File: config.mk
export PLATFORM = ihp-sg13g2
export DESIGN_NAME = hd44780_reader_flat
export DESIGN_NICKNAME = d
export VERILOG_FILES = /design/src/rtl/hd44780_reader_if.sv /design/src/rtl/hd44780_reader.sv /design/src/flat_wrapper.sv
export SDC_FILE = /design/constraint.sdc
export NUM_CORES = 1
export LEC_CHECK = 0
export ABC_AREA = 1
export BUFFER_PORTS_ARGS = -buffer_cell sg13g2_buf_2
export CORE_MARGIN = 30
export CORE_UTILIZATION = 51
export CTS_CLUSTER_SIZE = 7
export DETAILED_ROUTE_END_ITERATION = 8
export PLACE_DENSITY = 0.77
export REMOVE_ABC_BUFFERS = 1
export SYNTH_ARGS = -nofsm -noshare
export SYNTH_HDL_FRONTEND = slang
export SYNTH_SLANG_ARGS = --single-unit
File: constraint.sdc
create_clock -name CLK_I -period 1 [get_ports CLK_I]
set_input_delay 0.05 -clock CLK_I [delete_from_list [all_inputs] [get_ports CLK_I]]
set_output_delay 0.05 -clock CLK_I [all_outputs]
set_load 0.1 [all_outputs]
File: src/rtl/hd44780_reader_if.sv
// rtl/hd44780_reader_if.sv - request/response and LCD pin bundle for the HD44780 read path
interface hd44780_reader_if;
   logic       start_strobe;
   logic       rs_sel;
   logic       poll_busy;
   logic [3:0] lcd_data_i;
   logic       lcd_rs;
   logic       lcd_rw;
   logic       lcd_e;
   logic       bus_busy;
   logic [7:0] DAT_O;
   logic       end_strobe;
   logic       timeout_o;
   logic [7:0] reads_o;

   modport master (
      output start_strobe, rs_sel, poll_busy, lcd_data_i,
      input  lcd_rs, lcd_rw, lcd_e, bus_busy, DAT_O, end_strobe, timeout_o, reads_o
   );

   modport slave (
      input  start_strobe, rs_sel, poll_busy, lcd_data_i,
      output lcd_rs, lcd_rw, lcd_e, bus_busy, DAT_O, end_strobe, timeout_o, reads_o
   );
endinterface

File: src/rtl/hd44780_reader.sv
// rtl/hd44780_reader.sv - HD44780 4-bit read sequencer (status/data read, optional BF polling)
module hd44780_reader #(
   parameter int ADDR_SETUP_CYC = 3,
   parameter int E_HIGH_CYC     = 12,
   parameter int E_LOW_CYC      = 12,
   parameter int CYC_BITS       = 5,
   parameter int POLL_MAX       = 200
) (
   input  logic               CLK_I,
   input  logic               RST_I,
   hd44780_reader_if.slave    bus
);

   typedef enum logic [2:0] {
      IDLE  = 3'd0,
      SETUP = 3'd1,
      EH_HI = 3'd2,
      EL_HI = 3'd3,
      EH_LO = 3'd4,
      EL_LO = 3'd5,
      DONE  = 3'd6
   } state_t;

   localparam logic [CYC_BITS-1:0] L_SETUP = CYC_BITS'(ADDR_SETUP_CYC - 1);
   localparam logic [CYC_BITS-1:0] L_EHIGH = CYC_BITS'(E_HIGH_CYC - 1);
   localparam logic [CYC_BITS-1:0] L_ELOW  = CYC_BITS'(E_LOW_CYC - 1);
   localparam logic [7:0]          L_PMAX  = 8'(POLL_MAX);

   state_t              r_state;
   logic [CYC_BITS-1:0] r_cnt;
   logic                r_rs;
   logic                r_poll;
   logic [7:0]          r_reads;
   logic                r_lcd_rs;
   logic                r_lcd_rw;
   logic                r_lcd_e;
   logic                r_bus_busy;
   logic [7:0]          r_dat;
   logic                r_end;
   logic                r_timeout;
   logic [7:0]          r_reads_o;

   state_t              w_state_next;
   logic [CYC_BITS-1:0] w_cnt_next;
   logic                w_cnt_zero;
   logic                w_accept;
   logic                w_timeout_set;
   logic                w_poll_active;
   logic                w_active;
   logic                w_e_phase;

   assign w_cnt_zero    = (r_cnt == '0);
   assign w_poll_active = r_poll && !r_rs;
   assign w_active      = (r_state == SETUP) || (r_state == EH_HI) || (r_state == EL_HI) ||
                          (r_state == EH_LO) || (r_state == EL_LO);
   assign w_e_phase     = (r_state == EH_HI) || (r_state == EH_LO);

   // Phase counter counts down to zero, then the next state reloads it.
   always_comb begin
      w_state_next  = r_state;
      w_cnt_next    = w_cnt_zero ? r_cnt : r_cnt - 1'b1;
      w_accept      = 1'b0;
      w_timeout_set = 1'b0;
      case (r_state)
         IDLE: begin
            if (bus.start_strobe) begin
               w_accept     = 1'b1;
               w_state_next = SETUP;
               w_cnt_next   = L_SETUP;
            end
         end
         SETUP: begin
            if (w_cnt_zero) begin
               w_state_next = EH_HI;
               w_cnt_next   = L_EHIGH;
            end
         end
         EH_HI: begin
            if (w_cnt_zero) begin
               w_state_next = EL_HI;
               w_cnt_next   = L_ELOW;
            end
         end
         EL_HI: begin
            if (w_cnt_zero) begin
               w_state_next = EH_LO;
               w_cnt_next   = L_EHIGH;
            end
         end
         EH_LO: begin
            if (w_cnt_zero) begin
               w_state_next = EL_LO;
               w_cnt_next   = L_ELOW;
            end
         end
         EL_LO: begin
            if (w_cnt_zero) begin
               if (w_poll_active && r_dat[7] && (r_reads < L_PMAX)) begin
                  w_state_next = EH_HI;
                  w_cnt_next   = L_EHIGH;
               end else begin
                  w_timeout_set = w_poll_active && r_dat[7];
                  w_state_next  = DONE;
                  w_cnt_next    = '0;
               end
            end
         end
         DONE: begin
            w_state_next = IDLE;
            w_cnt_next   = '0;
         end
         default: begin
            w_state_next = IDLE;
            w_cnt_next   = '0;
         end
      endcase
   end

   // Pin outputs are registered from the current state, so they trail it by one cycle.
   always_ff @(posedge CLK_I) begin
      if (RST_I) begin
         r_state    <= IDLE;
         r_cnt      <= '0;
         r_rs       <= 1'b0;
         r_poll     <= 1'b0;
         r_reads    <= '0;
         r_lcd_rs   <= 1'b0;
         r_lcd_rw   <= 1'b0;
         r_lcd_e    <= 1'b0;
         r_bus_busy <= 1'b0;
         r_dat      <= '0;
         r_end      <= 1'b0;
         r_timeout  <= 1'b0;
         r_reads_o  <= '0;
      end else begin
         r_state    <= w_state_next;
         r_cnt      <= w_cnt_next;
         r_bus_busy <= w_active;
         r_lcd_rw   <= w_active;
         r_lcd_rs   <= w_active ? r_rs : 1'b0;
         r_lcd_e    <= w_e_phase;
         r_end      <= (r_state == DONE);
         if (w_accept) begin
            r_rs      <= bus.rs_sel;
            r_poll    <= bus.poll_busy;
            r_reads   <= '0;
            r_timeout <= 1'b0;
         end
         if ((r_state == EH_HI) && w_cnt_zero) begin
            r_dat[7:4] <= bus.lcd_data_i;
         end
         if ((r_state == EH_LO) && w_cnt_zero) begin
            r_dat[3:0] <= bus.lcd_data_i;
            r_reads    <= r_reads + 8'd1;
         end
         if (w_timeout_set) begin
            r_timeout <= 1'b1;
         end
         if (r_state == DONE) begin
            r_reads_o <= r_reads;
         end
      end
   end

   assign bus.lcd_rs     = r_lcd_rs;
   assign bus.lcd_rw     = r_lcd_rw;
   assign bus.lcd_e      = r_lcd_e;
   assign bus.bus_busy   = r_bus_busy;
   assign bus.DAT_O      = r_dat;
   assign bus.end_strobe = r_end;
   assign bus.timeout_o  = r_timeout;
   assign bus.reads_o    = r_reads_o;

endmodule

File: src/flat_wrapper.sv
// flat-port wrapper written by rule: the top's interface ports become plain ports
module hd44780_reader_flat 
#(
   parameter int ADDR_SETUP_CYC = 3,
   parameter int E_HIGH_CYC     = 12,
   parameter int E_LOW_CYC      = 12,
   parameter int CYC_BITS       = 5,
   parameter int POLL_MAX       = 200
)
  (CLK_I, RST_I, bus_start_strobe, bus_rs_sel, bus_poll_busy, bus_lcd_data_i, bus_lcd_rs, bus_lcd_rw, bus_lcd_e, bus_bus_busy, bus_DAT_O, bus_end_strobe, bus_timeout_o, bus_reads_o);
  hd44780_reader_if bus_i ();
  input  logic CLK_I;
  input  logic RST_I;
  input wire logic [$bits(bus_i.start_strobe)-1:0] bus_start_strobe;
  input wire logic [$bits(bus_i.rs_sel)-1:0] bus_rs_sel;
  input wire logic [$bits(bus_i.poll_busy)-1:0] bus_poll_busy;
  input wire logic [$bits(bus_i.lcd_data_i)-1:0] bus_lcd_data_i;
  output wire logic [$bits(bus_i.lcd_rs)-1:0] bus_lcd_rs;
  output wire logic [$bits(bus_i.lcd_rw)-1:0] bus_lcd_rw;
  output wire logic [$bits(bus_i.lcd_e)-1:0] bus_lcd_e;
  output wire logic [$bits(bus_i.bus_busy)-1:0] bus_bus_busy;
  output wire logic [$bits(bus_i.DAT_O)-1:0] bus_DAT_O;
  output wire logic [$bits(bus_i.end_strobe)-1:0] bus_end_strobe;
  output wire logic [$bits(bus_i.timeout_o)-1:0] bus_timeout_o;
  output wire logic [$bits(bus_i.reads_o)-1:0] bus_reads_o;
  assign bus_i.start_strobe = bus_start_strobe;
  assign bus_i.rs_sel = bus_rs_sel;
  assign bus_i.poll_busy = bus_poll_busy;
  assign bus_i.lcd_data_i = bus_lcd_data_i;
  assign bus_lcd_rs = bus_i.lcd_rs;
  assign bus_lcd_rw = bus_i.lcd_rw;
  assign bus_lcd_e = bus_i.lcd_e;
  assign bus_bus_busy = bus_i.bus_busy;
  assign bus_DAT_O = bus_i.DAT_O;
  assign bus_end_strobe = bus_i.end_strobe;
  assign bus_timeout_o = bus_i.timeout_o;
  assign bus_reads_o = bus_i.reads_o;
  hd44780_reader #(.ADDR_SETUP_CYC(ADDR_SETUP_CYC), .E_HIGH_CYC(E_HIGH_CYC), .E_LOW_CYC(E_LOW_CYC), .CYC_BITS(CYC_BITS), .POLL_MAX(POLL_MAX)) u_core (.CLK_I(CLK_I), .RST_I(RST_I), .bus(bus_i));
endmodule
==> impl_summary.txt, run 1 <==
----------------------------------------------------
[Status]
  Run status ... finished, violations left
  Violations in the final reports ... setup timing

[Cells and area]
  Signed area change from the synthesized netlist to the final layout ... 28.2%
  Top library cells by usage in the layout, fill and taps aside ... sg13g2_inv_1 (41), sg13g2_tiehi (39), sg13g2_dfrbpq_1 (38)
  Fraction of final layout cells with drive strength greater than 1 ... ~20%
  Layout filler cell count ... approximately 350
  Most common cell after layout, fill and taps aside ... sg13g2_inv_1
  Final core utilization ... 68.4%
  Final standard cell count with taps included and fillers excluded ... ~340
  Number of nets in the finished design ... 348
  N_diodes ... 0

[Global route]
  Total routing resource utilization after global routing ... 4.39%
  Maximum number of pins on one net before global-route repair ... 9
  Gr ovfl total ... 0
  Antenna violations before repair ... 0
  Metal2 GRT Util ... 11.1%
  Metal4 routing resource usage after global routing ... 0%
  Highest-utilization routing layer at the global route stage ... Metal2
  Number of global-route vias before repair ... around 1700
  Global Route Metal3 Usage ... between 6 and 7%
  First-pass GRT wire length ... between 9000 and 10000 µm

[Critical path]
  Critical path endpoint category ... flop
  Arrival time of data at the critical path endpoint ... approximately 1100 ps
  Data required time at the worst endpoint ... 1090 ps
  Startpoint of the worst-slack reg-to-reg timing path ... u_core.r_state[0]
  Setup CP Type ... flop to flop
  Type of origin of the critical path ... flop
  Setup crit start ... u_core.r_state[0]
  Maximum fanout count along the critical path ... 6

[Placed design]
  Port buffer count ... 30
  Placed Cells ... 321
  Detail Placement HPWL ... 5030 µm
  Gp weighted congestion ... 0.490

[Route]
  Sum of routed wire length over all layers ... 6210 µm
  Routed wire length on Metal4 ... 118 µm
  Average detailed-routed wire length per instance ... roughly 18 µm
  Post-route antenna net violation count ... 0
  Detailed router's first-iteration violation count ... 69
  Total Metal3 wirelength after detailed routing ... 2770 µm
  Via density per instance ... 4.91
  DRC violation count after routing ... 0
  Metal2 WL ... 3320 µm
  Initial DRT Pass Iterations ... 4
  Overall via count from detail_route ... about 1700

[Min path]
  Class of the most critical hold timing path ... input port to flop
  Startpoint of the tightest hold check path ... bus_rs_sel

[Yosys]
  Top flip-flop cell by instance count after synthesis ... sg13g2_dfrbpq_1
  Post-Syn Area ... between 3000 and 4000 µm²
  Instance count of the mapped netlist ... 230
  Post-synthesis area per instance ... 15.2 µm²
  Synth Register Bits ... 39
  Post-synth cell types ... 22
  Warning count from the yosys run ... 1
  Sequential fraction of the synthesis area ... 54.6%

[Floorplanning]
  Number of well taps ... 0
  Core region area ... 6550 µm²
  FP Rows ... 21
  Horizontal die dimension ... roughly 140 µm
  Die area ... approximately 20000 µm²
  Number of primary I/O pins ... 31
  Starting Density ... 53.4%
  Die height ... 143 µm

[Timing]
  Pin slew with the least headroom to its limit ... between 200 and 250 ps
  Worst Skew ... 5.80 ps
  Number of max-fanout violations in the final report ... 0
  Final Hold Vio Count ... 0
  Maximum clock frequency ... 999 MHz
  Endpoints failing setup ... 1
  Min Clock Period, post-route ... 1000 ps
  Relative slew margins ... 91.1%
  Setup slack of the critical path after layout ... -1.17 ps
  Final number of max-transition violations ... 0
  Share of the clock period used by the worst path after layout ... 100%
  Setup repair after global routing missed its margin ... true

[Power]
  Areal power density over the cells ... 1150 nW/µm²
  Worst IR Drop VDD ... 12.9 mV
  Total chip power ... a little over 5000 µW
  Reported leakage power ... 0.151 µW

[CTS]
  Number of buffers between clock root and the deepest sink ... 2
  Clock sink count ... 39
  Clock root buffer ... sg13g2_buf_4
  Number of buffers created by CTS ... 9
  H-tree depth reported by CTS ... 3
  Clock transition at the register clock pins on the worst setup and hold paths after CTS ... 40 ps
  TritonCTS clock tree ... done
  Clock latency at the later pin of the worst-skew pair ... around 220 ps

[Run]
  Max-cap check violation count ... 0

----------------------------------------------------
-- area by class of cell --
cell class	count	area, µm²	area share [%]
clock buffers	9	131	2.91
clock inverters	1	5.44	0.121
inverters	40	218	4.86
multi-input cells	144	1310	29.2
flip-flops and latches	39	1910	42.7
tie cells	39	283	6.31
repair buffers	66	624	13.9
-- what timing repair did --
item                                    CTS  global route
hold buffers                              4             0
endpoints found under the hold margin     4             0
endpoints found under the setup margin    0            28
resized for setup                         0             4
setup buffers                             0             3
-- cells by family (layout without fill, tap and decap cells) --
kind of cell	Yosys count	count (layout)	share of synthesized area (%)
simple gates	85	85	20.4
compound gates	56	56	15.4
buf+inv	46	116	8.14
flops	39	39	54.6
xor+xnor	3	3	1.24
other cells	1	39	0.207
-- where the power goes --
part	total, µW	switching, µW	internal [µW]
Combinational	1880	1280	607
Clock	663	330	332
Sequential	2620	93.4	2520
Total	5160	1700	3460
-- path summary, 6_finish.rpt --
path | to | slack (ps) | cells after the start
hold / removal | u_core.r_rs | 30 | 3
hold reg to reg | u_core.bus.reads_o[0] | 290 | 2
setup / recovery | u_core.r_cnt[3] | -1 | 5
setup reg to reg | u_core.r_cnt[3] | -1 | 5
-- metrics by stage --
stage / setup WS [ps] / hold slack (ps) / area, µm² / TNS [ps]
3_5_place_dp: 25.6 / 226 / 4240 / 0
3_3_place_gp: 45.1 / 224 / 4240 / 0
5_1_grt: -68.1 / 21.5 / 4480 / -887
2_1_floorplan: -204 / 103 / 3710 / -2530
4_1_cts: 5.06 / 28.2 / 4450 / 0
6_report: -1.17 / 33.9 / 4480 / -1.17
-- routing by layer --
layer,share of wire (%),up-vias
Metal1,-,942
Metal2,53,697
Metal3,45,19
Metal4,1.9,0
Metal5,0,-
-- state kept, by name, summed over array words and instances (netlist names) --
| signal | flops |
|---|---|
| u_core.bus.DAT_O | 8 |
| u_core.bus.reads_o | 8 |
| u_core.r_reads | 8 |
| u_core.r_cnt | 5 |
| u_core.r_state | 3 |
| u_core.bus.end_strobe | 1 |
| u_core.bus.lcd_e | 1 |
| u_core.bus.lcd_rs | 1 |
| u_core.bus.lcd_rw | 1 |
| u_core.bus.timeout_o | 1 |
| u_core.r_poll | 1 |
| u_core.r_rs | 1 |
-- Yosys cell counts, types with 3 or more instances --
cell,count,area [µm²]
sg13g2_nand3_1,11,99.8
sg13g2_dfrbpq_1,39,1910
sg13g2_nand2_1,33,240
sg13g2_a21oi_1,29,263
sg13g2_o21ai_1,21,191
sg13g2_nor3_1,9,81.6
sg13g2_nor2b_1,3,27.2
sg13g2_inv_1,40,218
sg13g2_a21oi_2,5,72.6
sg13g2_nor2_2,4,43.5
sg13g2_nand2b_1,3,27.2
sg13g2_xnor2_1,3,43.5
sg13g2_nor2_1,15,109
sg13g2_buf_1,4,29.0
sg13g2_nand2_2,4,43.5
-- worst max-delay path: stages, from the launching register on --
cell             delay (ps)
sg13g2_dfrbpq_1         200
sg13g2_buf_2            110
sg13g2_nand3_1          120
sg13g2_nor3_1           210
sg13g2_nand2_1          130
sg13g2_a21oi_1          100
Note: power is estimated with default switching activity, not from simulation.
==> inputs of run 2 (changes only) <==
==> constraint.sdc (replaced) <==
create_clock -name CLK_I -period 1 [get_ports CLK_I]
set_input_delay 0.15 -clock CLK_I [delete_from_list [all_inputs] [get_ports CLK_I]]
set_output_delay 0.15 -clock CLK_I [all_outputs]
set_load 0.1 [all_outputs]
==> run 2 against run 1 <==
The run now ends clean. Sequential share of layout area rose by 0.40 points. Global-route usage rose by 0.079 points. Combinational power rose by 3%. Clock power rose by 3%. Maximum frequency rose by 2.2%. Clock skew rose by 3.9 ps. Total power rose by 1.5%. Count of clock-buffer cells in the layout did not move. Wire length rose by 4.7%. Final cell count fell by 0.59%. Via count rose by 1.6%. Largest cell class unchanged.
==> impl_summary.txt, run 2 (synthesis gave the netlist of run 1 again) <==
----------------------------------------------------
[Critical path]
  Setup CP Type ... flop to flop (unchanged)
  Type of origin of the critical path ... flop (unchanged)
  Number of buffer and inverter stages on the critical path ... 3 (was 1)
  Setup slack, reg-to-reg ... 20 ps (was -1 ps)
  Crit path largest cell delay ... 190 ps (was 210 ps)
  Cell type of the slowest stage on the worst timing path ... sg13g2_dfrbpq_1 (was sg13g2_nor3_1)
  Series of cell instances along the critical path ... nor2_2 -> nand3_1 -> buf_4 -> nor3_2 -> buf_8 -> buf_1 -> nand2b_2 -> a21oi_1 (was buf_2 -> nand3_1 -> nor3_1 -> nand2_1 -> a21oi_1)
  Startpoint of the worst-slack reg-to-reg timing path ... u_core.r_cnt[1] (was u_core.r_state[0])
  Worst R2R End ... u_core.r_reads[2] (was u_core.r_cnt[3])
  Setup crit start ... u_core.r_cnt[1] (was u_core.r_state[0])
  Gate family responsible for the most delay along the worst path ... buffers and inverters (was simple AND/OR/NAND/NOR gates)
  Arrival time of data at the critical path endpoint ... 1080 ps (was 1090 ps)
  Capture point of the critical path ... u_core.r_reads[2] (was u_core.r_cnt[3])
  Reg2Reg Depth ... 8 (was 5)
  Data required time at the worst endpoint ... 1100 ps (was 1090 ps)
  Critical path endpoint category ... flop (unchanged)
  Number of cells on the critical path ... 8 (was 5)
  Maximum fanout count along the critical path ... 8 (was 6)

[Timing]
  Final number of max-transition violations ... 0 (unchanged)
  Worst Skew ... 9.67 ps (was 5.80 ps)
  Number of max-fanout violations in the final report ... 0 (unchanged)
  Pin slew with the least headroom to its limit ... 223 ps (was 224 ps)
  Min Clock Period, post-route ... 980 ps (was 1000 ps)
  Share of the clock period used by the worst path after layout ... 98.0% (was 100%)
  Setup slack of the critical path after layout ... 20.1 ps (was -1.17 ps)
  Maximum clock frequency ... 1020 MHz (was 999 MHz)
  Final Hold Vio Count ... 0 (unchanged)
  Tightest hold margin ... 96.5 ps (was 33.9 ps)
  Endpoints failing setup ... 0 (was 1)
  Relative slew margins ... 91.1% (about the same)
  Setup repair after global routing missed its margin ... true (unchanged)

[Floorplanning]
  Number of well taps ... 0 (unchanged)
  Horizontal die dimension ... 143 µm (unchanged)
  Core region area ... 6550 µm² (unchanged)
  Starting Density ... 53.4% (unchanged)
  Number of primary I/O pins ... 31 (unchanged)
  Die height ... 143 µm (unchanged)
  Die area ... 20400 µm² (unchanged)
  FP Rows ... 21 (unchanged)

[Cells and area]
  Fraction of final layout cells with drive strength greater than 1 ... 20.2% (was 19.5%)
  Top library cells by usage in the layout, fill and taps aside ... sg13g2_inv_1 (40), sg13g2_tiehi (39), sg13g2_dfrbpq_1 (38) (was sg13g2_inv_1 (41), sg13g2_tiehi (39), sg13g2_dfrbpq_1 (38))
  Final core utilization ... 67.8% (was 68.4%)
  Most common cell after layout, fill and taps aside ... sg13g2_inv_1 (unchanged)
  Layout filler cell count ... 351 (was 345)
  Final standard cell count with taps included and fillers excluded ... 336 (was 338)
  Signed area change from the synthesized netlist to the final layout ... 27.0% (was 28.2%)
  Number of nets in the finished design ... 346 (was 348)
  N_diodes ... 0 (unchanged)

[Min path]
  Class of the most critical hold timing path ... input port to flop (unchanged)

[Route]
  Post-route antenna net violation count ... 0 (unchanged)
  DRC violation count after routing ... 0 (unchanged)
  Detailed router's first-iteration violation count ... 112 (was 69)
  Initial DRT Pass Iterations ... 4 (unchanged)
  Sum of routed wire length over all layers ... 6500 µm (was 6210 µm)
  Via density per instance ... 5.01 (was 4.91)
  Overall via count from detail_route ... 1684 (was 1658)
  Average detailed-routed wire length per instance ... 19.3 µm (was 18.4 µm)

[CTS]
  Clock root buffer ... sg13g2_buf_4 (unchanged)
  Clock transition at the register clock pins on the worst setup and hold paths after CTS ... 40 ps (about the same)
  Clock sink count ... 39 (unchanged)
  H-tree depth reported by CTS ... 3 (unchanged)
  Number of buffers between clock root and the deepest sink ... 2 (unchanged)
  Clock latency at the later pin of the worst-skew pair ... 230 ps (was 220 ps)
  Total of hold buffers inserted after clock tree synthesis ... 0 (was 4)
  Number of buffers created by CTS ... 9 (unchanged)
  TritonCTS clock tree ... done (unchanged)

[Placed design]
  Port buffer count ... 30 (unchanged)
  Placed Cells ... 322 (was 321)
  Detail Placement HPWL ... 5170 µm (was 5030 µm)
  Pre-CTS worst setup slack ... -19.9 ps (was 25.6 ps)
  Gp weighted congestion ... 0.490 (about the same)

[Global route]
  Antenna violations before repair ... 0 (unchanged)
  Gr ovfl total ... 0 (unchanged)
  First-pass GRT wire length ... 9940 µm (was 9910 µm)
  Total routing resource utilization after global routing ... 4.47% (was 4.39%)
  Number of global-route vias before repair ... 1686 (was 1708)
  Maximum number of pins on one net before global-route repair ... 9 (unchanged)

[Power]
  Areal power density over the cells ... 1180 nW/µm² (was 1150 nW/µm²)
  Reported leakage power ... 0.148 µW (was 0.151 µW)
  Total chip power ... 5240 µW (was 5160 µW)
  Worst IR Drop VDD ... 17.8 mV (was 12.9 mV)

[Run]
  Max-cap check violation count ... 0 (unchanged)

[Status]
  Run status ... finished clean (was finished, violations left)

----------------------------------------------------
-- run 2: what timing repair did --
item,in CTS,in global routing
gates resized for setup,1,8
setup endpoints to repair,18,33
pin swaps,0,1
setup buffers,1,3
-- run 2: how the worst min path moves through the flow --
| stage | startpoint | slack [ps] | to | depth (start not counted) |
|---|---|---|---|---|
| after floorplan | RST_I | 200 | u_core.bus.lcd_e | 1 |
| after global placement | u_core.bus.reads_o[2] | 270 | u_core.bus.reads_o[2] | 2 |
| after CTS | RST_I | 90 | u_core.r_reads[4] | 2 |
| final | RST_I | 100 | u_core.r_reads[4] | 2 |
| after detailed placement | u_core.bus.reads_o[0] | 280 | u_core.bus.reads_o[0] | 2 |
| after global routing | RST_I | 90 | u_core.r_reads[0] | 2 |
-- run 2: power breakdown --
part	internal (µW)	switching, µW	total, µW
clock network	333	349	681
logic	626	1320	1940
registers	2520	95.2	2620
total	3480	1760	5240
-- run 2: per-stage QoR --
step / cell area (µm²) / setup TNS (ps)
after detailed placement: 4230 / -53.8
after global placement: 4230 / 0
after floorplan: 3710 / -2530
after CTS: 4390 / 0
final: 4440 / 0
after global routing: 4440 / -368
-- run 2: layout make-up --
class	instances	area (µm²)	area share [%]
Sequential cell	39	1910	43.1
Timing Repair Buffer	64	562	12.7
Clock buffer	9	131	2.94
Clock inverter	1	5.44	0.123
Inverter	40	220	4.94
Multi-Input combinational cell	144	1330	29.9
Tie cell	39	283	6.37
-- run 2: per-layer routing --
| layer | wire, µm | part of all wire, % | vias to the layer above | global-route usage [%] |
|---|---|---|---|---|
| Metal5 | 0 | 0 | - | 0 |
| Metal4 | 116 | 1.8 | 0 | 0 |
| Metal3 | 2890 | 45 | 27 | 7.31 |
| Metal2 | 3490 | 54 | 718 | 11.0 |
| Metal1 | - | - | 939 | - |
==> inputs of run 3 (changes only) <==
--- a/config.mk
+++ b/config.mk
@@ -9,3 +9,3 @@
 export BUFFER_PORTS_ARGS = -buffer_cell sg13g2_buf_2
-export CORE_MARGIN = 30
+export CORE_MARGIN = 20
 export CORE_UTILIZATION = 51
--- a/constraint.sdc
+++ b/constraint.sdc
@@ -3,2 +3,2 @@
 set_output_delay 0.15 -clock CLK_I [all_outputs]
-set_load 0.1 [all_outputs]
+set_load 0.02 [all_outputs]
==> run 3 against run 2 <==
The run now ends with setup timing unresolved. First-iteration DRC count is 46% lower. Via count up 0.24%. Total power fell by 6.5%. Largest power group unchanged. Clock power fell by 3.7%.
==> impl_summary.txt, run 3 (synthesis gave the netlist of run 1 again) <==
----------------------------------------------------
[Critical path]
  Maximum fanout count along the critical path ... 8 (unchanged)
  Setup CP Type ... flop to flop (unchanged)
  Critical path endpoint category ... flop (unchanged)
  Number of buffer and inverter stages on the critical path ... 1 (was 3)
  Cell type of the slowest stage on the worst timing path ... sg13g2_dfrbpq_2 (was sg13g2_dfrbpq_1)
  Arrival time of data at the critical path endpoint ... 1110 ps (was 1080 ps)
  Series of cell instances along the critical path ... nor2_2 -> nand3_1 -> buf_4 -> nor2_2 -> nand2_2 -> o21ai_1 -> a21oi_1 (was nor2_2 -> nand3_1 -> buf_4 -> nor3_2 -> buf_8 -> buf_1 -> nand2b_2 -> a21oi_1)
  Most common cell on crit path ... sg13g2_nor2_2
  Gate family responsible for the most delay along the worst path ... simple AND/OR/NAND/NOR gates (was buffers and inverters)
  Crit path largest cell delay ... 190 ps (about the same)
  Type of origin of the critical path ... flop (unchanged)
  Data required time at the worst endpoint ... 1110 ps (was 1100 ps)

[Timing]
  Min Clock Period, post-route ... 1010 ps (was 980 ps)
  Endpoints failing setup ... 1 (was 0)
  Share of the clock period used by the worst path after layout ... 101% (was 98.0%)
  Total negative slack for setup checks ... -9.21 ps (was 0 ps)
  Final number of max-transition violations ... 0 (unchanged)
  Pin slew with the least headroom to its limit ... 221 ps (was 223 ps)
  Maximum clock frequency ... 991 MHz (was 1020 MHz)
  Setup slack of the critical path after layout ... -9.21 ps (was 20.1 ps)
  Setup repair after global routing missed its margin ... true (unchanged)
  Tightest hold margin ... 87.7 ps (was 96.5 ps)
  Number of max-fanout violations in the final report ... 0 (unchanged)
  Final Hold Vio Count ... 0 (unchanged)
  Worst Skew ... 5.10 ps (was 9.67 ps)
  Relative slew margins ... 91.2% (was 91.1%)

[Route]
  Initial DRT Pass Iterations ... 4 (unchanged)
  Overall via count from detail_route ... 1688 (was 1684)
  Sum of routed wire length over all layers ... 5990 µm (was 6500 µm)
  Total Metal3 wirelength after detailed routing ... 2710 µm (was 2890 µm)
  Average detailed-routed wire length per instance ... 17.5 µm (was 19.3 µm)
  DRC violation count after routing ... 0 (unchanged)
  Metal2 WL ... 3200 µm (was 3490 µm)
  Routed wire length on Metal4 ... 77 µm (was 116 µm)
  Via density per instance ... 4.94 (was 5.01)
  Detailed router's first-iteration violation count ... 61 (was 112)
  Post-route antenna net violation count ... 0 (unchanged)

[CTS]
  Clock latency at the later pin of the worst-skew pair ... 230 ps (about the same)
  Number of buffers between clock root and the deepest sink ... 2 (unchanged)
  TritonCTS clock tree ... done (unchanged)
  Clock sink count ... 39 (unchanged)
  Clock root buffer ... sg13g2_buf_4 (unchanged)
  H-tree depth reported by CTS ... 3 (unchanged)
  Clock transition at the register clock pins on the worst setup and hold paths after CTS ... 40 ps (about the same)
  Number of buffers created by CTS ... 9 (unchanged)
  Total of hold buffers inserted after clock tree synthesis ... 0 (unchanged)

[Cells and area]
  Fraction of final layout cells with drive strength greater than 1 ... 22.2% (was 20.2%)
  Layout filler cell count ... 341 (was 351)
  Most common cell after layout, fill and taps aside ... sg13g2_inv_1 (unchanged)
  Top library cells by usage in the layout, fill and taps aside ... sg13g2_inv_1 (40), sg13g2_tiehi (39), sg13g2_dfrbpq_1 (36) (was sg13g2_inv_1 (40), sg13g2_tiehi (39), sg13g2_dfrbpq_1 (38))
  Final core utilization ... 69.2% (was 67.8%)
  Signed area change from the synthesized netlist to the final layout ... 29.7% (was 27.0%)
  N_diodes ... 0 (unchanged)
  Number of nets in the finished design ... 352 (was 346)

[Floorplanning]
  Horizontal die dimension ... 123 µm (was 143 µm)
  Starting Density ... 53.4% (unchanged)
  Die height ... 123 µm (was 143 µm)
  FP Rows ... 21 (unchanged)
  Number of primary I/O pins ... 31 (unchanged)
  Die area ... 15100 µm² (was 20400 µm²)
  Number of well taps ... 0 (unchanged)
  Core region area ... 6550 µm² (unchanged)

[Placed design]
  Detail Placement HPWL ... 4790 µm (was 5170 µm)
  Port buffer count ... 30 (unchanged)
  Gp weighted congestion ... 0.500 (was 0.490)

[Global route]
  Total routing resource utilization after global routing ... 5.65% (was 4.47%)
  First-pass GRT wire length ... 9760 µm (was 9940 µm)
  Maximum number of pins on one net before global-route repair ... 9 (unchanged)
  Gr ovfl total ... 0 (unchanged)
  Antenna violations before repair ... 0 (unchanged)
  Number of global-route vias before repair ... 1695 (was 1686)

[Power]
  Reported leakage power ... 0.146 µW (was 0.148 µW)
  Areal power density over the cells ... 1080 nW/µm² (was 1180 nW/µm²)
  Worst IR Drop VDD ... 16.9 mV (was 17.8 mV)

[Status]
  Violations in the final reports ... setup timing
  Run status ... finished, violations left (was finished clean)

[Min path]
  Class of the most critical hold timing path ... input port to flop (unchanged)

[Run]
  Max-cap check violation count ... 0 (unchanged)

----------------------------------------------------
## run 3: worst paths after layout
check                                      startpoint               endpoint  slack, ps  cells after the start
worst min register to register  u_core.bus.reads_o[3]  u_core.bus.reads_o[3]        290                      2
worst min-delay path                            RST_I      u_core.r_reads[5]         90                      2
worst max register to register        u_core.r_cnt[1]    u_core.bus.DAT_O[7]         -9                      7
worst max-delay path                  u_core.r_cnt[1]    u_core.bus.DAT_O[7]         -9                      7
## run 3: cell type report
cell class | instances | area (µm²) | area share (%)
clock buffers | 9 | 131 | 2.88
tie cells | 39 | 283 | 6.24
multi-input cells | 144 | 1340 | 29.6
inverters | 40 | 220 | 4.84
flip-flops and latches | 39 | 1920 | 42.2
clock inverters | 1 | 5.44 | 0.120
repair buffers | 70 | 639 | 14.1
## run 3: per-layer routing
metal	share of wire [%]	GRT usage [%]	vias up
Metal1	-	-	956
Metal2	53	14.0	709
Metal3	45	9.23	21
Metal4	1.3	0	2
Metal5	0.033	0	-
## run 3: power by group
| group | internal, µW | switching, µW |
|---|---|---|
| combinational | 684 | 922 |
| clock | 332 | 324 |
| sequential | 2530 | 107 |
## run 3: worst register-to-register path, stage delays in order (launching register included)
cell             delay [ps]
sg13g2_dfrbpq_2         190
sg13g2_nor2_2            60
sg13g2_nand3_1           80
sg13g2_buf_4            100
sg13g2_nor2_2           110
sg13g2_nand2_2          160
sg13g2_o21ai_1          150
sg13g2_a21oi_1           50
## run 3: through the flow
stage	total power, µW	cell area, µm²	std cells	worst slack, ps
finish	4900	4540	342	-9.21
global route	5160	4540	342	-67.7
CTS	4770	4400	333	1.26
detailed placement	4040	4230	322	-38.6
global placement	4000	4230	322	9.67
floorplan	3510	3710	262	-204
## run 3: what timing repair did
action / 4_1_cts / 5_1_grt
setup buffers: 1 / 9
pin swaps: 0 / 10
setup endpoints to repair: 19 / 34
gates resized for setup: 3 / 15
